This design was run with modified .lib files in place of the original ASAP7 PDK's. Gate delays, capacitances and power were changed (see the excerpt below), so these are not the results of the original ASAP7. The PDK's .lef, .gds and wire RC files are unchanged.

--- config.mk ---
export PLATFORM = asap7
export DESIGN_NAME = sram_req_ctrl
export DESIGN_NICKNAME = d
export VERILOG_FILES = /design/src/rtl/sram_ctrl_pkg.sv /design/src/rtl/sram_resp_fifo.sv /design/src/rtl/sram_req_ctrl.sv
export SDC_FILE = /design/constraint.sdc
export NUM_CORES = 1
export LEC_CHECK = 0
export BUFFER_PORTS_ARGS = -buffer_cell BUFx2_ASAP7_75t_R
export CORE_ASPECT_RATIO = 2
export CORE_UTILIZATION = 44
export CORNER = TC
export CTS_CLUSTER_DIAMETER = 15
export DETAILED_ROUTE_END_ITERATION = 6
export GPL_TIMING_DRIVEN = 1
export PLACE_DENSITY = 0.79
export SYNTH_ARGS = -nofsm -noshare
export SYNTH_HDL_FRONTEND = slang
export SYNTH_SLANG_ARGS = --single-unit
export TC_NLDM_LIB_FILES = /design/modified/asap7sc7p5t_AO_RVT_TT_nldm_211120.lib /design/modified/asap7sc7p5t_INVBUF_RVT_TT_nldm_220122.lib /design/modified/asap7sc7p5t_OA_RVT_TT_nldm_211120.lib /design/modified/asap7sc7p5t_SIMPLE_RVT_TT_nldm_211120.lib /design/modified/asap7sc7p5t_SEQ_RVT_TT_nldm_220123.lib
--- constraint.sdc ---
# times in ps, capacitances in fF
create_clock -name clk -period 300 [get_ports clk]
set_clock_uncertainty 20 [all_clocks]
set_input_delay 60 -clock clk [delete_from_list [all_inputs] [get_ports clk]]
set_output_delay 60 -clock clk [all_outputs]
set_load 10 [all_outputs]
--- src/rtl/sram_ctrl_pkg.sv ---
// -----------------------------------------------------------------------------
// sram_ctrl_pkg
// Shared definitions for the SRAM request controller.
//   DEF_ADDR_WIDTH / DEF_DATA_WIDTH / DEF_RESP_DEPTH : parameter defaults
//   rd_state_e      : read pipeline state (idle / read data due from macro)
//   expand_byte_en  : turns one byte-enable bit into an 8-bit write mask
// -----------------------------------------------------------------------------
package sram_ctrl_pkg;

  localparam int unsigned DEF_ADDR_WIDTH = 9;
  localparam int unsigned DEF_DATA_WIDTH = 32;
  localparam int unsigned DEF_RESP_DEPTH = 2;

  typedef enum logic {
    RD_IDLE     = 1'b0,
    RD_INFLIGHT = 1'b1
  } rd_state_e;

  function automatic logic [7:0] expand_byte_en(input logic en);
    return {8{en}};
  endfunction

endpackage

--- src/rtl/sram_resp_fifo.sv ---
// -----------------------------------------------------------------------------
// sram_resp_fifo
// Synchronous DEPTH-entry FIFO holding read data returned by the SRAM macro.
//   clk, reset   : clock, synchronous active-high reset (clears pointers/count)
//   push         : write push_data (ignored when full unless popping)
//   push_data    : data to store
//   pop          : remove head entry (ignored when empty)
//   pop_data     : head entry, stable until popped
//   full, empty  : occupancy flags
//   count        : number of stored entries, 0..DEPTH
// -----------------------------------------------------------------------------
module sram_resp_fifo #(
  parameter int unsigned DEPTH = 2,
  parameter int unsigned WIDTH = 32,
  localparam int unsigned CNT_W = $clog2(DEPTH + 1)
) (
  input  logic             clk,
  input  logic             reset,
  input  logic             push,
  input  logic [WIDTH-1:0] push_data,
  input  logic             pop,
  output logic [WIDTH-1:0] pop_data,
  output logic             full,
  output logic             empty,
  output logic [CNT_W-1:0] count
);

  localparam int unsigned PTR_W = (DEPTH > 1) ? $clog2(DEPTH) : 1;

  logic [WIDTH-1:0] mem [DEPTH];
  logic [PTR_W-1:0] wr_ptr;
  logic [PTR_W-1:0] rd_ptr;
  logic             do_push;
  logic             do_pop;

  function automatic logic [PTR_W-1:0] ptr_inc(input logic [PTR_W-1:0] p);
    return (p == PTR_W'(DEPTH - 1)) ? '0 : p + PTR_W'(1);
  endfunction

  assign full     = (count == CNT_W'(DEPTH));
  assign empty    = (count == '0);
  assign do_pop   = pop & ~empty;
  // A full FIFO still accepts a push when the head leaves in the same cycle.
  assign do_push  = push & (~full | do_pop);
  assign pop_data = mem[rd_ptr];

  always_ff @(posedge clk) begin
    if (reset) begin
      wr_ptr <= '0;
      rd_ptr <= '0;
      count  <= '0;
    end else begin
      if (do_push) begin
        wr_ptr <= ptr_inc(wr_ptr);
      end
      if (do_pop) begin
        rd_ptr <= ptr_inc(rd_ptr);
      end
      case ({do_push, do_pop})
        2'b10:   count <= count + CNT_W'(1);
        2'b01:   count <= count - CNT_W'(1);
        default: count <= count;
      endcase
    end
  end

  // Storage is not reset; the pointers alone define what is valid.
  always_ff @(posedge clk) begin
    if (!reset && do_push) begin
      mem[wr_ptr] <= push_data;
    end
  end

endmodule

--- src/rtl/sram_req_ctrl.sv ---
// -----------------------------------------------------------------------------
// sram_req_ctrl
// Valid/ready front end for a single-port SRAM macro with 1-cycle read
// latency. Requests fire straight onto the macro pins; read data is captured
// one cycle later into a response FIFO and returned in order (latency 2).
// Credits (in-flight + buffered reads) throttle req_ready so the FIFO never
// overflows.
//   clk, reset                  : clock, synchronous active-high reset
//   req_valid/req_ready         : request handshake
//   req_write, req_addr,
//   req_wdata, req_bmask        : request payload (byte enables for writes)
//   resp_valid/resp_ready       : read response handshake
//   resp_rdata                  : read data, in request order
//   sram_csb, sram_web          : active-low chip select / write enable
//   sram_wmask, sram_addr,
//   sram_din                    : macro bit mask, address, write data
//   sram_dout                   : macro read data (valid only after a read)
//   busy                        : any read in flight or buffered
// -----------------------------------------------------------------------------
module sram_req_ctrl
  import sram_ctrl_pkg::*;
#(
  parameter int unsigned ADDR_WIDTH = DEF_ADDR_WIDTH,
  parameter int unsigned DATA_WIDTH = DEF_DATA_WIDTH,
  parameter int unsigned RESP_DEPTH = DEF_RESP_DEPTH
) (
  input  logic                    clk,
  input  logic                    reset,
  input  logic                    req_valid,
  output logic                    req_ready,
  input  logic                    req_write,
  input  logic [ADDR_WIDTH-1:0]   req_addr,
  input  logic [DATA_WIDTH-1:0]   req_wdata,
  input  logic [DATA_WIDTH/8-1:0] req_bmask,
  output logic                    resp_valid,
  input  logic                    resp_ready,
  output logic [DATA_WIDTH-1:0]   resp_rdata,
  output logic                    sram_csb,
  output logic                    sram_web,
  output logic [DATA_WIDTH-1:0]   sram_wmask,
  output logic [ADDR_WIDTH-1:0]   sram_addr,
  output logic [DATA_WIDTH-1:0]   sram_din,
  input  logic [DATA_WIDTH-1:0]   sram_dout,
  output logic                    busy
);

  localparam int unsigned CNT_W = $clog2(RESP_DEPTH + 1);

  rd_state_e        rd_state;
  logic             fire;
  logic             rd_fire;
  logic             wr_fire;
  logic             pop;
  logic             in_flight;
  logic             fifo_full;
  logic             fifo_empty;
  logic [CNT_W-1:0] fifo_count;
  logic [CNT_W:0]   credits;
  logic [CNT_W:0]   credits_after_pop;
  logic [DATA_WIDTH-1:0] wmask_expanded;

  // ---------------------------------------------------------------------------
  // Handshakes and credits
  // ---------------------------------------------------------------------------
  assign in_flight = (rd_state == RD_INFLIGHT);
  assign resp_valid = ~reset & ~fifo_empty;
  assign pop        = resp_valid & resp_ready;

  always_comb begin
    credits           = {1'b0, fifo_count} + (CNT_W + 1)'(in_flight);
    // A pop in this cycle frees its credit immediately, so a stalled
    // requester can fire in the very cycle the consumer drains an entry.
    credits_after_pop = credits - (CNT_W + 1)'(pop);
  end

  assign req_ready = ~reset & (credits_after_pop < (CNT_W + 1)'(RESP_DEPTH));
  assign fire      = req_valid & req_ready;
  assign rd_fire   = fire & ~req_write;
  assign wr_fire   = fire & req_write;
  assign busy      = ~reset & (in_flight | ~fifo_empty);

  // ---------------------------------------------------------------------------
  // Macro pins, driven combinationally in the fire cycle
  // ---------------------------------------------------------------------------
  always_comb begin
    wmask_expanded = '0;
    for (int unsigned i = 0; i < DATA_WIDTH / 8; i++) begin
      wmask_expanded[8*i +: 8] = expand_byte_en(req_bmask[i]);
    end
  end

  assign sram_csb   = ~fire;
  assign sram_web   = ~wr_fire;
  assign sram_wmask = wr_fire ? wmask_expanded : '0;
  assign sram_addr  = req_addr;
  assign sram_din   = req_wdata;

  // ---------------------------------------------------------------------------
  // Read pipeline: RD_INFLIGHT marks the cycle in which sram_dout is valid
  // ---------------------------------------------------------------------------
  always_ff @(posedge clk) begin
    if (reset) begin
      rd_state <= RD_IDLE;
    end else begin
      case (rd_state)
        RD_IDLE:     rd_state <= rd_fire ? RD_INFLIGHT : RD_IDLE;
        RD_INFLIGHT: rd_state <= rd_fire ? RD_INFLIGHT : RD_IDLE;
        default:     rd_state <= RD_IDLE;
      endcase
    end
  end

  // Reset inside the FIFO outranks the push, so a read in flight when reset
  // arrives is dropped rather than captured.
  sram_resp_fifo #(
    .DEPTH (RESP_DEPTH),
    .WIDTH (DATA_WIDTH)
  ) u_resp_fifo (
    .clk       (clk),
    .reset     (reset),
    .push      (in_flight),
    .push_data (sram_dout),
    .pop       (pop),
    .pop_data  (resp_rdata),
    .full      (fifo_full),
    .empty     (fifo_empty),
    .count     (fifo_count)
  );

  // Credit gating must make a capture into a full, non-draining FIFO impossible.
  a_no_overflow : assert property (@(posedge clk) disable iff (reset)
    !(fifo_full && in_flight && !pop));

endmodule

--- asap7_excerpts/config.mk ---
# Excerpt of asap7/config.mk
# The design's config.mk overrides what is set with ?=.
export DONT_USE_CELLS          = *x1p*_ASAP7* *xp*_ASAP7*
export DONT_USE_CELLS          += SDF* ICG*
export IO_PLACER_H             ?= M4
export IO_PLACER_V             ?= M5
export PLACE_DENSITY ?= 0.60
export MIN_ROUTING_LAYER       ?= M2
export MIN_CLK_ROUTING_LAYER   ?= M4
export MAX_ROUTING_LAYER       ?= M7
--- asap7_excerpts/tech.lef ---
# Excerpt of asap7/lef/asap7_tech_1x_201209.lef
LAYER M1
  TYPE ROUTING ;
  DIRECTION VERTICAL ;
  PITCH 0.036 ;
  WIDTH 0.018 ;
END M1
LAYER M2
  TYPE ROUTING ;
  DIRECTION HORIZONTAL ;
  WIDTH 0.018 ;
  PITCH 0.045 0.036 ;
END M2
LAYER M3
  TYPE ROUTING ;
  DIRECTION VERTICAL ;
  PITCH 0.036 ;
  WIDTH 0.018 ;
END M3
LAYER M4
  TYPE ROUTING ;
  DIRECTION HORIZONTAL ;
  PITCH 0.048 ;
  WIDTH 0.024 ;
END M4
LAYER M5
  TYPE ROUTING ;
  DIRECTION VERTICAL ;
  PITCH 0.048 ;
  WIDTH 0.024 ;
END M5
LAYER M6
  TYPE ROUTING ;
  DIRECTION HORIZONTAL ;
  PITCH 0.064 ;
  WIDTH 0.032 ;
END M6
LAYER M7
  TYPE ROUTING ;
  DIRECTION VERTICAL ;
  PITCH 0.064 ;
  WIDTH 0.032 ;
  TYPE ROUTING ;
  DIRECTION VERTICAL ;
END M7
# Excerpt of asap7/lef/asap7sc7p5t_28_R_1x_220121a.lef
SITE asap7sc7p5t
  CLASS CORE ;
  SIZE 0.054 BY 0.270 ;
END asap7sc7p5t
--- asap7_excerpts/setRC.tcl ---
# Excerpt of asap7/setRC.tcl
# kohm/um and fF/um, for estimates until the routed wires are extracted.
set_layer_rc -layer M2 -resistance 4.62311E-02 -capacitance 1.84542E-01
set_layer_rc -layer M3 -resistance 3.63251E-02 -capacitance 1.53955E-01
set_layer_rc -layer M4 -resistance 2.03083E-02 -capacitance 1.89434E-01
set_layer_rc -layer M5 -resistance 1.93005E-02 -capacitance 1.71593E-01
set_layer_rc -layer M6 -resistance 1.18619E-02 -capacitance 1.76146E-01
set_layer_rc -layer M7 -resistance 1.25311E-02 -capacitance 1.47030E-01
set_wire_rc -signal -resistance 3.23151E-02 -capacitance 1.73323E-01
set_wire_rc -clock -resistance 5.13971E-02 -capacitance 1.44549E-01
--- asap7_excerpts/modified/cells.lib ---
/* modified .lib: these are not the original PDK's values */
/* An excerpt, not the whole library; the values are the modified ones that the flow read. It holds,
   for a selection of cell families, the type with the most instances after synthesis (run 1). It
   also covers part of the worst setup path after synthesis (run 1). Delay tables are given for some
   arcs of that path, cut to the rows and columns near its slews and loads. Further tables are
   examples, with their first few index points only. All files have the units and conditions of the
   first. Everything else is left out. */
/* /design/modified/asap7sc7p5t_AO_RVT_TT_nldm_211120.lib (modified) */
library (asap7sc7p5t_AO_RVT_TT_nldm_211120) {
  delay_model : table_lookup;
  capacitive_load_unit (1,ff);
  leakage_power_unit : "1pW";
  time_unit : "1ps";
  voltage_unit : "1V";
  nom_voltage : 0.7;
  lu_table_template (delay_template_7x7_x1) {
    variable_1 : input_net_transition;
    variable_2 : total_output_net_capacitance;
  }
  cell (AO21x1_ASAP7_75t_R) {
    area : 0.08748;
    leakage_power () {
      value : 134.68;
    }
    pin (Y) {
      direction : output;
      function : "(A1 * A2) + (B)";
      max_capacitance : 46.08;
      timing () {
        related_pin : "A2";
        timing_sense : positive_unate;
        timing_type : combinational;
        cell_rise (delay_template_7x7_x1) {
          index_1 ("5, 10, 20");
          index_2 ("0.72, 1.44, 2.88");
          values ( \
            "24.3655, 29.1524, 37.8563", \
            "26.5773, 31.3545, 40.0641", \
            "30.7735, 35.5333, 44.2804" \
          );
        }
      }
    }
    pin (A1) {
      direction : input;
      capacitance : 0.511543;
    }
    pin (A2) {
      direction : input;
      capacitance : 0.524418;
    }
    pin (B) {
      direction : input;
      capacitance : 0.525078;
    }
  }
  cell (AO21x2_ASAP7_75t_R) {
    area : 0.10206;
    pin (Y) {
      direction : output;
      function : "(A1 * A2) + (B)";
      max_capacitance : 92.16;
      timing () {
        related_pin : "A2";
        timing_sense : positive_unate;
        timing_type : combinational;
        cell_rise (delay_template_7x7_x1) {
          index_1 ("5, 10, 20, 40");
          index_2 ("1.44, 2.88");
          values ( \
            "29.3934, 34.7111", \
            "31.6867, 36.9931", \
            "36.0685, 41.4546", \
            "43.8328, 49.2121" \
          );
        }
      }
    }
    pin (A1) {
      direction : input;
      capacitance : 0.511832;
    }
    pin (A2) {
      direction : input;
      capacitance : 0.526056;
    }
    pin (B) {
      direction : input;
      capacitance : 0.52665;
    }
  }
}
/* /design/modified/asap7sc7p5t_INVBUF_RVT_TT_nldm_220122.lib (modified) */
library (asap7sc7p5t_INVBUF_RVT_TT_nldm_211120) {
  lu_table_template (delay_template_7x7_x1) {
    variable_1 : input_net_transition;
    variable_2 : total_output_net_capacitance;
  }
  power_lut_template (power_template_7x7_x1) {
    variable_1 : input_transition_time;
    variable_2 : total_output_net_capacitance;
  }
  cell (BUFx2_ASAP7_75t_R) {
    area : 0.0729;
    leakage_power () {
      value : 128.24;
    }
    pin (Y) {
      direction : output;
      function : "A";
      max_capacitance : 92.16;
      timing () {
        related_pin : "A";
        timing_sense : positive_unate;
        timing_type : combinational;
        cell_rise (delay_template_7x7_x1) {
          index_1 ("10, 20, 40");
          index_2 ("5.76, 11.52, 23.04");
          values ( \
            "23.84, 33.5063, 52.6833", \
            "26.4895, 36.1535, 55.3702", \
            "31.1832, 40.8886, 60.056" \
          );
        }
      }
      internal_power () {
        related_pin : "A";
        rise_power (power_template_7x7_x1) {
          index_1 ("5, 10");
          index_2 ("1.44, 2.88, 5.76");
          values ( \
            "0.145986, 0.152967, 0.159272", \
            "0.142924, 0.149326, 0.156465" \
          );
        }
      }
    }
    pin (A) {
      direction : input;
      capacitance : 0.45948;
    }
  }
  cell (BUFx6f_ASAP7_75t_R) {
    area : 0.1458;
    pin (Y) {
      direction : output;
      function : "A";
      max_capacitance : 184.32;
      timing () {
        related_pin : "A";
        timing_sense : positive_unate;
        timing_type : combinational;
        cell_rise (delay_template_7x7_x1) {
          index_1 ("5, 10");
          index_2 ("5.76, 11.52, 23.04");
          values ( \
            "14.3727, 17.9448, 24.6206", \
            "15.8226, 19.3998, 26.0749" \
          );
        }
      }
    }
    pin (A) {
      direction : input;
      capacitance : 1.03447;
    }
  }
  cell (INVx1_ASAP7_75t_R) {
    area : 0.04374;
    leakage_power () {
      value : 32.7416;
    }
    pin (Y) {
      direction : output;
      function : "!A";
      max_capacitance : 46.08;
      timing () {
        related_pin : "A";
        timing_sense : negative_unate;
        timing_type : combinational;
        cell_rise (delay_template_7x7_x1) {
          index_1 ("5, 10");
          index_2 ("0.72, 1.44, 2.88");
          values ( \
            "10.1535, 14.4666, 22.896", \
            "12.7881, 17.0754, 25.45" \
          );
        }
      }
    }
    pin (A) {
      direction : input;
      capacitance : 0.502142;
    }
  }
}
/* /design/modified/asap7sc7p5t_OA_RVT_TT_nldm_211120.lib (modified) */
library (asap7sc7p5t_OA_RVT_TT_nldm_211120) {
  lu_table_template (delay_template_7x7_x1) {
    variable_1 : input_net_transition;
    variable_2 : total_output_net_capacitance;
  }
  power_lut_template (power_template_7x7_x1) {
    variable_1 : input_transition_time;
    variable_2 : total_output_net_capacitance;
  }
  cell (OA21x2_ASAP7_75t_R) {
    area : 0.10206;
    leakage_power () {
      value : 112.028;
    }
    pin (Y) {
      direction : output;
      function : "(A1 * B) + (A2 * B)";
      max_capacitance : 92.16;
      timing () {
        related_pin : "A1";
        timing_sense : positive_unate;
        timing_type : combinational;
        cell_rise (delay_template_7x7_x1) {
          index_1 ("5, 10");
          index_2 ("1.44, 2.88, 5.76");
          values ( \
            "18.09, 21.2529, 26.7426", \
            "19.3944, 22.5551, 28.0381" \
          );
        }
      }
      internal_power () {
        related_pin : "B";
        when : "(!A1 * A2)";
        rise_power (power_template_7x7_x1) {
          index_1 ("5, 10, 20");
          index_2 ("1.44, 2.88, 5.76");
          values ( \
            "0.137306, 0.143941, 0.150673", \
            "0.134378, 0.140814, 0.147718", \
            "0.13107, 0.13405, 0.141548" \
          );
        }
      }
    }
    pin (A1) {
      direction : input;
      capacitance : 0.477028;
    }
    pin (A2) {
      direction : input;
      capacitance : 0.503006;
    }
    pin (B) {
      direction : input;
      capacitance : 0.492482;
    }
  }
}
/* /design/modified/asap7sc7p5t_SIMPLE_RVT_TT_nldm_211120.lib (modified) */
library (asap7sc7p5t_SIMPLE_RVT_TT_nldm_211120) {
  lu_table_template (delay_template_7x7_x1) {
    variable_1 : input_net_transition;
    variable_2 : total_output_net_capacitance;
  }
  cell (AND2x4_ASAP7_75t_R) {
    area : 0.1458;
    pin (Y) {
      direction : output;
      function : "(A * B)";
      max_capacitance : 184.32;
      timing () {
        related_pin : "B";
        timing_sense : positive_unate;
        timing_type : combinational;
        cell_rise (delay_template_7x7_x1) {
          index_1 ("20, 40, 80");
          index_2 ("5.76, 11.52, 23.04");
          values ( \
            "29.1041, 35.8869, 48.5857", \
            "34.4877, 41.3793, 54.1177", \
            "41.5494, 48.3494, 61.2174" \
          );
        }
      }
    }
    pin (A) {
      direction : input;
      capacitance : 1.02282;
    }
    pin (B) {
      direction : input;
      capacitance : 0.986417;
    }
  }
  cell (AND3x1_ASAP7_75t_R) {
    area : 0.08748;
    leakage_power () {
      value : 62.4712;
    }
    pin (Y) {
      direction : output;
      function : "(A * B * C)";
      max_capacitance : 46.08;
    }
    pin (A) {
      direction : input;
      capacitance : 0.589755;
    }
    pin (B) {
      direction : input;
      capacitance : 0.553015;
    }
    pin (C) {
      direction : input;
      capacitance : 0.55229;
    }
  }
  cell (AND4x2_ASAP7_75t_R) {
    area : 0.11664;
    pin (Y) {
      direction : output;
      function : "(A * B * C * D)";
      max_capacitance : 92.16;
      timing () {
        related_pin : "D";
        timing_sense : positive_unate;
        timing_type : combinational;
        cell_rise (delay_template_7x7_x1) {
          index_1 ("20, 40");
          index_2 ("1.44, 2.88, 5.76, 11.52");
          values ( \
            "41.4469, 46.5656, 54.8491, 68.9157", \
            "44.4132, 49.5339, 57.8128, 71.8748" \
          );
        }
      }
    }
    pin (A) {
      direction : input;
      capacitance : 0.594102;
    }
    pin (B) {
      direction : input;
      capacitance : 0.551155;
    }
    pin (C) {
      direction : input;
      capacitance : 0.548683;
    }
    pin (D) {
      direction : input;
      capacitance : 0.565816;
    }
  }
  cell (NAND2x1_ASAP7_75t_R) {
    area : 0.08748;
    leakage_power () {
      value : 83.0243;
    }
    pin (Y) {
      direction : output;
      function : "(!A) + (!B)";
      max_capacitance : 46.08;
      timing () {
        related_pin : "A";
        timing_sense : negative_unate;
        timing_type : combinational;
        cell_rise (delay_template_7x7_x1) {
          index_1 ("5, 10, 20");
          index_2 ("0.72, 1.44");
          values ( \
            "9.6507, 12.4074", \
            "11.246, 14.0932", \
            "14.6482, 17.4417" \
          );
        }
      }
    }
    pin (A) {
      direction : input;
      capacitance : 0.81195;
    }
    pin (B) {
      direction : input;
      capacitance : 0.812071;
    }
  }
  cell (NOR2x1_ASAP7_75t_R) {
    area : 0.08748;
    leakage_power () {
      value : 59.9058;
    }
    pin (Y) {
      direction : output;
      function : "(!A * !B)";
      max_capacitance : 46.08;
      timing () {
        related_pin : "A";
        timing_sense : negative_unate;
        timing_type : combinational;
        cell_rise (delay_template_7x7_x1) {
          index_1 ("5, 10");
          index_2 ("0.72, 1.44, 2.88");
          values ( \
            "8.26157, 10.759, 15.6791", \
            "9.60001, 12.1172, 17.0628" \
          );
        }
      }
    }
    pin (A) {
      direction : input;
      capacitance : 0.86117;
    }
    pin (B) {
      direction : input;
      capacitance : 0.874775;
    }
  }
  cell (OR3x1_ASAP7_75t_R) {
    area : 0.08748;
    leakage_power () {
      value : 67.1748;
    }
    pin (Y) {
      direction : output;
      function : "(A) + (B) + (C)";
      max_capacitance : 46.08;
      timing () {
        related_pin : "A";
        timing_sense : positive_unate;
        timing_type : combinational;
        cell_rise (delay_template_7x7_x1) {
          index_1 ("5, 10, 20");
          index_2 ("0.72, 1.44, 2.88");
          values ( \
            "15.6995, 19.3107, 26.1732", \
            "17.6769, 21.2812, 28.1546", \
            "21.0694, 24.6824, 31.5633" \
          );
        }
      }
    }
    pin (A) {
      direction : input;
      capacitance : 0.455462;
    }
    pin (B) {
      direction : input;
      capacitance : 0.425858;
    }
    pin (C) {
      direction : input;
      capacitance : 0.426078;
    }
  }
}
/* /design/modified/asap7sc7p5t_SEQ_RVT_TT_nldm_220123.lib (modified) */
library (asap7sc7p5t_SEQ_RVT_TT_nldm_220123) {
  lu_table_template (delay_template_7x7) {
    variable_1 : input_net_transition;
    variable_2 : total_output_net_capacitance;
  }
  power_lut_template (passive_power_template_7x1) {
    variable_1 : input_transition_time;
  }
  cell (DFFHQNx1_ASAP7_75t_R) {
    area : 0.2916;
    leakage_power () {
      value : 190.682;
    }
    pin (QN) {
      direction : output;
      function : "IQN";
      max_capacitance : 46.08;
      timing () {
        related_pin : "CLK";
        timing_sense : non_unate;
        timing_type : rising_edge;
        cell_rise (delay_template_7x7) {
          index_1 ("5, 10");
          index_2 ("0.72, 1.44");
          values ( \
            "40.7905, 45.0299", \
            "42.2918, 46.536" \
          );
        }
      }
    }
    pin (CLK) {
      direction : input;
      capacitance : 0.375041;
      internal_power () {
        when : "(!D * !QN)";
        fall_power (passive_power_template_7x1) {
          index_1 ("5, 10");
          values ( \
            "0.453331, 0.45062" \
          );
        }
      }
    }
    pin (D) {
      direction : input;
      capacitance : 0.441469;
    }
    ff (IQN,IQNN) {
      clocked_on : "CLK";
      next_state : "!D";
    }
  }
}
(results with the modified .lib)
* Word level (Yosys, flattened, before mapping)
Memories as Yosys holds them, arrays and structs flattened. A register that Yosys moved wholly into a read port is not among the register bits.
Cells that the tools add are included.
** Word-level totals
- Output and inout port bits :: 110
- Word-level logic and storage cells :: 45
- Memories :: 1
- Bits of input ports :: 82
- Register bits after elaboration :: 5
- RAM bits :: 64
** Cells by class
- Bitwise operators :: 17
- Equality and inequality tests :: 3
- Add/subtract/negate cells :: 6
- Reductions and logical operators :: 4
- $lt $le $gt $ge :: 1
- Muxes and demuxes :: 9
** Memory list
- u_resp_fifo.mem :: words 2, bits a word 32, read ports 1, clocked after Yosys merged registers in 1, wr ports 1, line sram_resp_fifo.sv:30 : logic [WIDTH-1:0] mem [DEPTH];
** Operators by type and width (number)
- 32-bit 2-to-1 mux :: 1
- 1-bit AND :: 9
- 1-bit 2-to-1 mux :: 7
- 1-bit NOT :: 6
- 2-bit equality test, second input constant :: 2
- 2-bit one-hot mux with 2 select lines :: 1
- 2-bit by 1-bit adder with 3-bit output :: 1
- 3-bit by 2-bit < comparator with 1-bit output, second input constant :: 1
- 3-bit by 1-bit subtractor with 3-bit output :: 1
- 1-bit adder, second input constant :: 2
- 2-bit by 1-bit adder with 2-bit output, second input constant :: 1
- 2-bit by 1-bit equality test with 1-bit output, second input constant :: 1
- 2-bit zero test :: 1
- 1-bit OR :: 2
- 2-bit nonzero test :: 1
- 2-bit by 1-bit subtractor with 2-bit output, second input constant :: 1
- 1-bit logical AND :: 1
- 1-bit zero test :: 1

* Depth between registers and ports, before layout
Gate-level depths: netlist (run 1).
- Depth in word-level cells :: 10
- Depth in mapped cells :: 6
- Mapped depth without buffers :: 4

* Cells and area by module
A second synthesis (run 1) with hierarchy kept.
** Unflattened totals
- Cell total of the unflattened synthesis :: 474
- Area, all modules :: 54.558 um^2
** By module, submodules not included
- sram_resp_fifo :: seq. area each 20.120 um^2, area an instance 46.598 um^2, times used 1, cells each 378
- sram_req_ctrl :: seq. area each 0.292 um^2, area an instance 7.961 um^2, times used 1, cells each 96

* Least setup slack after synthesis (run 1)
No wires, ideal clock.
- Path type :: input port to output port
- Start :: input resp_ready
- End :: output sram_wmask[10]
- Path buffers :: 2
- Data required time :: 220.0 ps
- Stages on the path :: 6
- Setup slack :: -49.5 ps
- Arrival :: 269.5 ps
- Path through :: BUFx6f > AO21x2 > AO21x1 > AND4x2 > AND2x4 > BUFx2
** Between the ends
- Longest elaborated chain between the ends :: 7
** Ends and longest elaborated chain
- start: declaration :: line sram_req_ctrl.sv:36 : input logic resp_ready,
- 1-bit AND :: line sram_req_ctrl.sv:67 : assign pop = resp_valid & resp_ready;
- 3-bit by 1-bit subtractor with 3-bit output :: line sram_req_ctrl.sv:73 : credits_after_pop = credits - (CNT_W + 1)'(pop);
- 3-bit by 2-bit < comparator with 1-bit output :: line sram_req_ctrl.sv:76 : assign req_ready = ~reset & (credits_after_pop < (CNT_W + 1)'(RESP_DEPTH));
- 1-bit AND :: line sram_req_ctrl.sv:76
- 1-bit AND :: line sram_req_ctrl.sv:77 : assign fire = req_valid & req_ready;
- 1-bit AND :: line sram_req_ctrl.sv:79 : assign wr_fire = fire & req_write;
- 32-bit 2-to-1 mux :: line sram_req_ctrl.sv:94 : assign sram_wmask = wr_fire ? wmask_expanded : '0;
- end: declaration :: line sram_req_ctrl.sv:40 : output logic [DATA_WIDTH-1:0] sram_wmask,
Every way passes these cells.

* Final worst setup path (run 1)
- Start :: register u_resp_fifo.count[0]
- End :: output sram_wmask[4]
** Between the ends
- Longest elaborated chain between the ends :: 10
- Elaborated cells on any way between the ends :: 11
- Those cells by class :: add/sub (2); order compare (1); mux (1); bitwise (6); reduce/logical (1)
** Ends and longest elaborated chain
- start: declaration :: line sram_resp_fifo.sv:25 : output logic [CNT_W-1:0] count
- start signal: assignment :: line sram_resp_fifo.sv:60 : 2'b10: count <= count + CNT_W'(1);
- start signal: assignment :: line sram_resp_fifo.sv:61 : 2'b01: count <= count - CNT_W'(1);
- start signal: assignment :: line sram_resp_fifo.sv:62 : default: count <= count;
- 2-bit zero test :: line sram_resp_fifo.sv:41 : assign empty = (count == '0);
- 1-bit NOT :: line sram_req_ctrl.sv:66 : assign resp_valid = ~reset & ~fifo_empty;
- 1-bit AND :: line sram_req_ctrl.sv:66
- 1-bit AND :: line sram_req_ctrl.sv:67
- 3-bit by 1-bit subtractor with 3-bit output * :: line sram_req_ctrl.sv:73
- 3-bit by 2-bit < comparator with 1-bit output * :: line sram_req_ctrl.sv:76
- 1-bit AND * :: line sram_req_ctrl.sv:76
- 1-bit AND * :: line sram_req_ctrl.sv:77
- 1-bit AND * :: line sram_req_ctrl.sv:79
- 32-bit 2-to-1 mux * :: line sram_req_ctrl.sv:94
Mark *: on every way between the ends. The rest lies on a longest branch, timed or not.

* The excerpt's cells in the synthesized netlist (run 1)
** Cells by type
- BUFx2 :: number 87, area of all instances 6.342 um^2
- DFFHQNx1 :: number 70, area of all instances 20.412 um^2
- INVx1 :: number 70, area of all instances 3.062 um^2
- OA21x2 :: number 69, area of all instances 7.042 um^2
- NAND2x1 :: number 65, area of all instances 5.686 um^2
- AND3x1 :: number 36, area of all instances 3.149 um^2
- AO21x1 :: number 35, area of all instances 3.062 um^2
- AND2x4 :: number 4, area of all instances 0.583 um^2
- BUFx6f :: number 4, area of all instances 0.583 um^2
- NOR2x1 :: number 3, area of all instances 0.262 um^2
- OR3x1 :: number 2, area of all instances 0.175 um^2
- AND4x2 :: number 1, area of all instances 0.117 um^2
- AO21x2 :: number 1, area of all instances 0.102 um^2
- other types (11) :: number 17, area of all instances 1.895 um^2
- total :: number 464, area of all instances 52.473 um^2

* Worst setup path after synthesis (run 1), arc by arc
No wires, ideal clock.
** Launch
- Path type :: input port to output port
- Arrival at the input port :: 60.0 ps
** Arcs
- BUFx6f :: timing arc A to Y, edges rise to rise, slew at the input 0.0 ps, output load 6.33 fF, cell delay 13.3 ps
- AO21x2 :: timing arc A2 to Y, edges rise to rise, slew at the input 11.4 ps, output load 1.41 fF, cell delay 32.2 ps
- AO21x1 :: timing arc A2 to Y, edges rise to rise, slew at the input 17.2 ps, output load 1.09 fF, cell delay 32.1 ps
- AND4x2 :: timing arc D to Y, edges rise to rise, slew at the input 20.6 ps, output load 4.91 fF, cell delay 52.5 ps
- AND2x4 :: timing arc B to Y, edges rise to rise, slew at the input 35.2 ps, output load 13.22 fF, cell delay 41.9 ps
- BUFx2 :: timing arc A to Y, edges rise to rise, slew at the input 36.8 ps, output load 10.00 fF, cell delay 37.6 ps
** End of the path
- Arrival :: 269.5 ps
- Data required time :: 220.0 ps
- Setup slack :: -49.5 ps

(results with the modified .lib)
==> results of run 1 <==
## layout make-up
class	count	area, sq um
Inverter	71	3.13
Clock buffer	13	1.44
Multi-Input combinational cell	226	21.8
Clock inverter	2	0.190
Fill cell	607	52.8
Tap cell	112	3.27
Timing Repair Buffer	130	12.8
Sequential cell	70	20.4
## critical path: stages, from the launching register on
cell,delay (ps)
DFFHQNx1,48
AO21x2,35
AO21x1,33
AND4x2,54
AND2x6,35
BUFx3,27
## cell usage after synthesis
library cell  count  area, sq um
AND2x2            2        0.175
AND2x4            4        0.583
AND3x1           36         3.15
AND4x2            1        0.117
AO21x1           35         3.06
AO21x2            1        0.102
AO31x2            1        0.233
AOI21x1           2        0.233
BUFx2            87         6.34
BUFx3             5        0.437
BUFx4f            1        0.117
BUFx6f            4        0.583
DFFHQNx1         70         20.4
INVx1            70         3.06
INVx2             1       0.0583
NAND2x1          65         5.69
NOR2x1            3        0.262
OA211x2           1        0.117
OA21x2           69         7.04
OA31x2            1        0.219
OAI21x1           1        0.117
OR2x2             1       0.0875
OR3x1             2        0.175
OR4x1             1        0.102
## timing repair
item                       in CTS  in global routing
setup buffers                   3                  1
resized for setup              77                 37
pin swaps                       6                  4
hold buffers                    0                  0
setup endpoints to repair      36                 57
## metal layers
metal / wire, um / track usage
M7: 0 / 0
M6: 4 / 0.00483
M5: 65 / 0.0355
M4: 104 / 0.0327
M3: 524 / 0.159
M2: 333 / 0.130
## state kept, by name (all words and copies together), names as in the netlist, named ones only
name,flops
u_resp_fifo.wr_ptr,1
u_resp_fifo.rd_ptr,1
in_flight,1
u_resp_fifo.mem,64
u_resp_fifo.count,2
## logic make-up after synthesis
logic type / after synthesis / synth area share
AOI/OAI and AO/OA: 111 / 0.212
buffers and inverters: 168 / 0.202
DFF: 70 / 0.389
and+or+nand+nor: 115 / 0.197
## stage by stage
stage          cells  hold slack [ps]
2_1_floorplan    464             33.3
3_3_place_gp     605             34.5
3_5_place_dp     605             34.4
4_1_cts          623            0.111
5_1_grt          624            0.228
6_report         624             2.32
## power groups by stage
stage | clock network, mW | registers [mW] | logic (mW)
after detailed placement | 0 | 0.322 | 0.302
after CTS | 0.158 | 0.315 | 0.308
final | 0.156 | 0.315 | 0.311
after global placement | 0 | 0.321 | 0.300
after global routing | 0.167 | 0.318 | 0.323
after floorplan | 0 | 0.319 | 0.302
## worst max-delay path by stage
stage | start | end | slack, ps
5_1_grt | u_resp_fifo.count[0] | sram_wmask[14] | -75
4_1_cts | u_resp_fifo.count[0] | sram_wmask[25] | -63
3_3_place_gp | resp_ready | sram_wmask[4] | -36
2_1_floorplan | resp_ready | sram_wmask[10] | -37
6_report | u_resp_fifo.count[0] | sram_wmask[4] | -63
3_5_place_dp | resp_ready | sram_wmask[14] | -37
==> impl_metrics.json, run 1 <==
{
  "ys_seq_elements": 70,
  "top_level_ports": 192,
  "grt-ovfl-total": 0,
  "root_buffer": "BUFx4",
  "totalPowerFinal_uw": 782,
  "internal-power_uw": 479,
  "grt_use_total": 0.0739,
  "timing.rr.end": "u_resp_fifo.mem[1][10]",
  "worstMarginPinSlew_ps": 81.0,
  "port_buffers": 109,
  "areaGrowthSynthToFinish_pct": 20.3,
  "clk_pin_slew_ps": 17,
  "crit_required_ps": 220,
  "crit_type": "reg2out",
  "path_max_fanout": 8,
  "grt_pass1_wl_mm": 1.64,
  "fmax_mhz": 2760,
  "whs_path_depth": 2,
  "cts.sinks": 70,
  "slew_headroom": 0.747,
  "rows": 56,
  "drtAntennaViolNets": 0,
  "drv_slew": 0,
  "dpl-instance-area_sq_um": 58.0,
  "coreArea_sq_um": 116,
  "num_vias": 3570,
  "swShare": 0.387,
  "routed_via_density": 5.72,
  "setup_tns_ps": -2015,
  "start_kind": "flop",
  "layout_min_cycle_time_ps": 363,
  "leakage_nw": 53.2,
  "comb_power_share": 0.398,
  "setup_ws_ps": -62.9,
  "hold_path_startpoint": "req_write",
  "drc": 0,
  "die-area_sq_um": 170,
  "grt_max_degree": 49,
  "rsz0062_at_grt": "yes",
  "synth_cells": 464,
  "wire_per_inst_um": 1.65,
  "synthesis.area_sq_um": 52.5,
  "htreeDepth": 3,
  "holdCritPathClass": "in2reg",
  "start_util": 0.453,
  "drive_gt1_frac": 0.449,
  "r2r_slack_ps": 47,
  "arrival_ps": 283,
  "dp.final_hpwl_um": 720,
  "clk_latency_ps": 48,
  "grt_pass1_vias": 3598,
  "cts_tree": "done",
  "gp_congestion": 0.532,
  "cts_max_path_buffers": 2,
  "maxCapViolCount": 0,
  "final_util": 0.544,
  "timing.final.hold_violations": 0,
  "wl_mm": 1.03,
  "clkPwrFrac": 0.199,
  "min_to": "in_flight",
  "syn_nets": 546,
  "n_antenna_cell": 0,
  "final_cell_mix": "70 x INVx1, 70 x BUFx2, 69 x OA21x2, 69 x DFFHQNx1, 64 x NAND2x1",
  "reg2reg_from": "u_resp_fifo.count[1]",
  "yosysUniqueCellTypes": 24,
  "violations": "negative setup slack",
  "num-nets-final": 590,
  "status": "finished with violations",
  "finalSetupViolations": 35,
  "detail_route.iter0.violations": 61,
  "die_w_um": 9.72,
  "rr_worst_depth": 6,
  "yosysSeqAreaShare": 0.389,
  "die_h_um": 17.4,
  "drtPass1Iterations": 2,
  "numCtsBuffers": 9,
  "period_share": 1.21,
  "p_per_area_mw_per_mm2": 12400,
  "syn_avg_cell_area_sq_um": 0.113,
  "place_ws_ps": -36.5,
  "ys.warnings.count": 1,
  "p_seq_frac": 0.403,
  "p_sw_uw": 302,
  "crit_path_end_kind": "primary output",
  "irDropWorstVdd_v": 0.00262,
  "fin_area_sq_um": 63.1
}
Power figures use the tool's default switching activity.
==> run 2: changes to the inputs <==
--- a/config.mk
+++ b/config.mk
@@ -5,14 +5,14 @@
 export SDC_FILE = /design/constraint.sdc
 export NUM_CORES = 1
 export LEC_CHECK = 0
+export ABC_AREA = 1
 export BUFFER_PORTS_ARGS = -buffer_cell BUFx2_ASAP7_75t_R
-export CORE_ASPECT_RATIO = 2
 export CORE_UTILIZATION = 44
 export CORNER = TC
 export CTS_CLUSTER_DIAMETER = 15
 export DETAILED_ROUTE_END_ITERATION = 6
 export GPL_TIMING_DRIVEN = 1
-export PLACE_DENSITY = 0.79
+export PLACE_DENSITY = 0.78
 export SYNTH_ARGS = -nofsm -noshare
 export SYNTH_HDL_FRONTEND = slang
 export SYNTH_SLANG_ARGS = --single-unit
(results with the modified .lib)
==> run 2 against run 1 <==
- the run still ends with negative setup slack unresolved
- combinational power grew 35%
- routed wire length shrank 8.3%
- cell count shrank 1.9%
- first-iteration DRC count shrank 25%
- setup slack gained 17 ps
- count of clock-buffer cells in the layout grew 1
- area after synthesis grew 3.8%
- core utilization shrank 0.27 points
- critical path type unchanged
- critical endpoint is now sram_wmask[20]
- largest cell class unchanged
- largest power group is now combinational cells
==> impl_metrics.json, run 2 <==
{
  "cp_slowest_cell": "DFFHQNx1",
  "m3_length_um": 439,
  "wire_per_inst_um": 1.55,
  "irDropWorstVdd_v": 0.00613,
  "ys_seq_elements": 70,
  "num_vias": 3525,
  "cts_tree": "done",
  "finalSetupViolations": 36,
  "synth_top_area_frac": 0.375,
  "yosysUniqueCellTypes": 21,
  "areaGrowthSynthToFinish_pct": 18.9,
  "cts.sinks": 70,
  "synth_cells": 469,
  "htreeDepth": 3,
  "p_sw_uw": 376,
  "port_buffers": 109,
  "top_level_ports": 192,
  "p_per_area_mw_per_mm2": 14100,
  "coreArea_sq_um": 120,
  "timing.final.hold_violations": 0,
  "cts_max_path_buffers": 2,
  "maxCapViolCount": 0,
  "grt-ovfl-total": 0,
  "layout_min_cycle_time_ps": 346,
  "grt_pass1_wl_mm": 1.59,
  "reg2reg_from": "u_resp_fifo.count[1]",
  "holdCritPathClass": "in2reg",
  "detail_route.iter0.violations": 46,
  "slowest_delay_ps": 48,
  "clk_pin_slew_ps": 16,
  "crit_required_ps": 220,
  "leakage_nw": 52.0,
  "rows": 40,
  "num-nets-final": 611,
  "clkPwrFrac": 0.179,
  "synthesis.area_sq_um": 54.5,
  "m4_length_um": 108,
  "drtPass1Iterations": 3,
  "routed_via_density": 5.76,
  "numCtsBuffers": 9,
  "yosysSeqAreaShare": 0.375,
  "die-area_sq_um": 172,
  "dp.final_hpwl_um": 688,
  "synthTopCellsByCount": "104 x NAND2x1, 80 x BUFx2, 74 x INVx1",
  "status": "finished with violations",
  "crit_type": "reg2out",
  "ys.warnings.count": 1,
  "largest_register_ffs": 64,
  "worstMarginPinSlew_ps": 78.8,
  "violations": "negative setup slack",
  "swShare": 0.412,
  "clk_latency_ps": 49,
  "drive_gt1_frac": 0.455,
  "wl_m2_um": 332,
  "synth_most_common_cell": "NAND2x1",
  "arrival_ps": 266,
  "drc": 0,
  "top_regs": "u_resp_fifo.mem: 64 flops, u_resp_fifo.count: 2 flops",
  "totalPowerFinal_uw": 911,
  "startpoint": "u_resp_fifo.count[1]",
  "grt_use_total": 0.0687,
  "rsz0062_at_grt": "yes",
  "p_seq_frac": 0.361,
  "syn_nets": 551,
  "synth_top_area_cell": "DFFHQNx1",
  "wl_um": 946,
  "die_w_um": 13.1,
  "drtAntennaViolNets": 0,
  "async_reset_ff_frac": 0,
  "start_kind": "flop",
  "hold_path_startpoint": "req_write",
  "internal-power_uw": 536,
  "final_common_cell": "NAND2x1",
  "root_buffer": "BUFx4",
  "comb_power_share": 0.460,
  "setup_ws_ps": -45.9,
  "gp_congestion": 0.556,
  "final_util": 0.542,
  "syn_avg_cell_area_sq_um": 0.116,
  "fill_cells": 595,
  "drv_slew": 0,
  "grt_max_degree": 37,
  "path_cells": "BUFx3, NAND2x2, NAND2x2, NOR2x2, NOR2x1, OAI21x1, NAND3x2, BUFx6f, NOR3x2, BUFx3",
  "crit_path_end_kind": "primary output",
  "largest_register": "u_resp_fifo.mem",
  "period_share": 1.15,
  "grt_pass1_vias": 3567,
  "die_h_um": 13.1,
  "path_max_fanout": 8,
  "start_util": 0.455,
  "n_antenna_cell": 0,
  "synth_area_leaders": "DFFHQNx1 37%, NAND2x1 17%, OA21x2 12%",
  "slew_headroom": 0.754,
  "final_cell_mix": "103 x NAND2x1, 71 x INVx1, 68 x BUFx2, 68 x DFFHQNx1, 64 x OA21x2",
  "synth_ff_type": "DFFHQNx1",
  "fmax_mhz": 2890
}
[run 2: cell count changes after synthesis, moves of 5 or more]
cell     delta
BUFx2       -7
NAND2x1    +39
AND3x1     -33
OA21x2      -5
AO21x1     -34
OAI21x1    +35
NOR2x1      +5
[run 2: cell type report]
| cell class | instances | area (sq um) | area share |
|---|---|---|---|
| multi-input combinational | 232 | 24.3 | 0.376 |
| sequential | 70 | 20.4 | 0.316 |
| timing repair buffer | 138 | 12.3 | 0.190 |
| inverter | 78 | 3.62 | 0.0558 |
| tap | 80 | 2.33 | 0.0360 |
| clock buffer | 14 | 1.72 | 0.0266 |
[run 2: metal layers]
| layer | share of wire | vias up | global-route usage |
|---|---|---|---|
| M7 | 0 | - | 0 |
| M6 | 0.0011 | 0 | 0.00286 |
| M5 | 0.068 | 10 | 0.0380 |
| M4 | 0.11 | 115 | 0.0425 |
| M3 | 0.46 | 190 | 0.129 |
| M2 | 0.35 | 1742 | 0.128 |
| M1 | - | 1468 | - |
[run 2: logic make-up after synthesis]
family                 Yosys count  synth area share
flip-flops                      70             0.375
AND/OR/NAND/NOR                130             0.233
AO/OA/AOI/OAI                  102             0.203
buffers and inverters          167             0.189
[run 2: power by group through the flow]
stage | clock network, mW | logic [mW] | registers, mW
2_1_floorplan | 0 | 0.387 | 0.334
3_3_place_gp | 0 | 0.405 | 0.336
3_5_place_dp | 0 | 0.409 | 0.337
4_1_cts | 0.167 | 0.418 | 0.329
5_1_grt | 0.176 | 0.437 | 0.333
6_report | 0.163 | 0.419 | 0.329
[run 2: repair_timing]
action                                  in CTS  in global routing
gates resized for setup                     64                 14
hold buffers                                 0                  0
endpoints found under the setup margin      41                 54
setup buffers                                8                  3
pin swaps                                    3                  4
[run 2: worst max-delay path: cells and delay by family, from the launching register on]
family,cells,cell delay [ps]
AND/OR/NAND/NOR,6,84
buffers and inverters,3,67
flip-flops,1,48
AO/OA/AOI/OAI,1,14
[run 2: stage by stage]
step | area [sq um] | TNS, ps | std cells | hold WS (ps) | setup slack, ps
detailed placement | 60.6 | -1005 | 590 | 36.1 | -35.5
floorplan | 55.1 | -1999 | 469 | 34.9 | -65.9
global placement | 60.6 | -923 | 590 | 36.1 | -32.4
finish | 64.7 | -1528 | 612 | 5.02 | -45.9
global route | 64.7 | -1997 | 612 | 1.69 | -58.8
CTS | 64.3 | -1511 | 611 | 1.89 | -44.8
[run 2: path summary, 6_finish.rpt]
| path | to | slack (ps) | cells after the start |
|---|---|---|---|
| worst max-delay path | sram_wmask[20] | -46 | 10 |
| worst min-delay path | in_flight | 5 | 2 |
| worst max register to register | u_resp_fifo.mem[0][19] | 40 | 9 |
| worst min register to register | u_resp_fifo.mem[0][12] | 37 | 2 |
==> run 3: changes to the inputs <==
--- a/config.mk
+++ b/config.mk
@@ -13,6 +13,7 @@
 export DETAILED_ROUTE_END_ITERATION = 6
 export GPL_TIMING_DRIVEN = 1
 export PLACE_DENSITY = 0.78
+export REMOVE_ABC_BUFFERS = 1
 export SYNTH_ARGS = -nofsm -noshare
 export SYNTH_HDL_FRONTEND = slang
 export SYNTH_SLANG_ARGS = --single-unit
(results with the modified .lib)
==> run 3 against run 2 <==
- the flow still finishes with violations (negative setup slack)
- cell count increased by 0.82%
- maximum frequency is 4.4% lower
- register-to-register slack about the same
- sequential cell count unchanged
- setup slack worse by 16 ps
- non-clock buffer count is 3 higher
- count of clock-buffer cells in the layout did not move
- first-iteration DRC count decreased by 33%
- core utilization up 0.96 points
- power increased by 0.26%
- critical endpoint is now sram_wmask[10]
- largest cell class unchanged
- largest power group unchanged
==> impl_metrics.json, run 3 (synthesis results as in run 2) <==
{
  "clk_latency_ps": 48,
  "crit_type": "reg2out",
  "num_vias": 3631,
  "start_kind": "flop",
  "largest_register": "u_resp_fifo.mem",
  "top_regs": "u_resp_fifo.mem: 64 flops, u_resp_fifo.count: 2 flops",
  "coreArea_sq_um": 120,
  "layout_min_cycle_time_ps": 362,
  "setup_ws_ps": -61.6,
  "grt-ovfl-total": 0,
  "htreeDepth": 3,
  "rows": 40,
  "grt_max_degree": 44,
  "drc": 0,
  "cts_max_path_buffers": 2,
  "grt_pass1_vias": 3624,
  "num-nets-final": 614,
  "top_level_ports": 192,
  "final_common_cell": "NAND2x1",
  "place_ws_ps": -30.1,
  "setup_tns_ps": -1959,
  "root_buffer": "BUFx4",
  "clk_pin_slew_ps": 16,
  "slowest_delay_ps": 61,
  "final_cell_mix": "104 x NAND2x1, 74 x BUFx2, 72 x INVx1, 69 x DFFHQNx1, 64 x OA21x2",
  "detail_route.iter0.violations": 31,
  "crit_path_end_kind": "primary output",
  "worstMarginPinSlew_ps": 132,
  "whs_ps": 4.14,
  "fmax_mhz": 2770,
  "fill_cells": 603,
  "status": "finished with violations",
  "path_common_cell": "NAND2x2",
  "leakage_nw": 54.9,
  "timing.rr.end": "u_resp_fifo.mem[0][15]",
  "wire_per_inst_um": 1.81,
  "path_cells": "NAND2x2, NAND2x2, NOR2x2, NOR2x1, OAI21x1, NAND3x2, BUFx6f, NOR3x2, BUFx3",
  "routed_via_density": 5.88,
  "dpl-instance-area_sq_um": 60.2,
  "port_buffers": 109,
  "die_w_um": 13.1,
  "wl_mm": 1.12,
  "totalPowerFinal_uw": 914,
  "crit_required_ps": 220,
  "numCtsBuffers": 9,
  "fin_area_sq_um": 65.9,
  "r2r_slack_ps": 38,
  "cts_tree": "done",
  "path_max_fanout": 8,
  "timing.final.hold_violations": 0,
  "largest_register_ffs": 64,
  "cts.sinks": 70,
  "start_util": 0.455,
  "reg2reg_from": "u_resp_fifo.count[0]",
  "drtPass1Iterations": 3,
  "grt_use_total": 0.0769,
  "areaGrowthSynthToFinish_pct": 21.0,
  "whs_path_depth": 2,
  "grt_pass1_wl_mm": 1.73,
  "drive_gt1_frac": 0.453,
  "holdBufCountCts": 0,
  "slew_headroom": 0.589,
  "irDropWorstVdd_v": 0.00653,
  "maxCapViolCount": 0,
  "dp.final_hpwl_um": 835,
  "arrival_ps": 282,
  "drtAntennaViolNets": 0,
  "drv_slew": 0,
  "period_share": 1.21,
  "rr_worst_depth": 8,
  "hold_path_startpoint": "req_write",
  "finalSetupViolations": 36,
  "n_antenna_cell": 0,
  "cp_slowest_cell": "DFFHQNx1",
  "die_h_um": 13.1,
  "die-area_sq_um": 172,
  "min_to": "in_flight",
  "holdCritPathClass": "in2reg",
  "rsz0062_at_grt": "yes",
  "p_per_area_mw_per_mm2": 13900,
  "gp_congestion": 0.570,
  "violations": "negative setup slack"
}
run 3: report_power, final:
part | internal (mW) | switching (mW) | total, mW
Clock | 0.0855 | 0.0790 | 0.164
Combinational | 0.151 | 0.269 | 0.420
Sequential | 0.297 | 0.0316 | 0.329
run 3: area by class of cell:
cell class,instances,area [sq um],area share
Multi-Input combinational cell,232,24.3,0.368
Clock buffer,14,1.65,0.0250
Clock inverter,2,0.146,0.00221
Inverter,78,3.63,0.0551
Tap cell,80,2.33,0.0354
Timing Repair Buffer,141,13.4,0.204
Sequential cell,70,20.4,0.310
run 3: per-layer routing:
metal	up-vias	track usage	routed length (um)
M1	1476	-	-
M2	1823	0.150	394
M6	10	0.0508	76
M3	182	0.126	440
M4	90	0.0542	142
M7	-	0	0
M5	50	0.0226	63
run 3: worst max-delay path: cells and delay by family, from the launching register on:
family | cells | cell delay [ps]
simple gates | 6 | 98
compound gates | 1 | 14
flops | 1 | 61
buf+inv | 2 | 55
run 3: repair_timing:
action,CTS,global route
gates resized for setup,77,19
pin swaps,3,0
setup endpoints to repair,36,37
setup buffers,8,4
run 3: how the worst max path moves through the flow:
stage / start / end / slack [ps] / depth (start not counted)
3_3_place_gp: resp_ready / sram_wmask[23] / -24 / 7
6_report: u_resp_fifo.count[0] / sram_wmask[10] / -62 / 9
4_1_cts: u_resp_fifo.count[0] / sram_wmask[10] / -59 / 9
2_1_floorplan: u_resp_fifo.count[0] / sram_wmask[0] / -254 / 6
3_5_place_dp: resp_ready / sram_wmask[16] / -30 / 7
5_1_grt: u_resp_fifo.count[0] / sram_wmask[10] / -77 / 9
run 3: metrics by stage:
stage | std cells | util
3_3_place_gp | 591 | 0.503
5_1_grt | 617 | 0.551
6_report | 617 | 0.551
3_5_place_dp | 591 | 0.503
4_1_cts | 614 | 0.543
2_1_floorplan | 380 | -
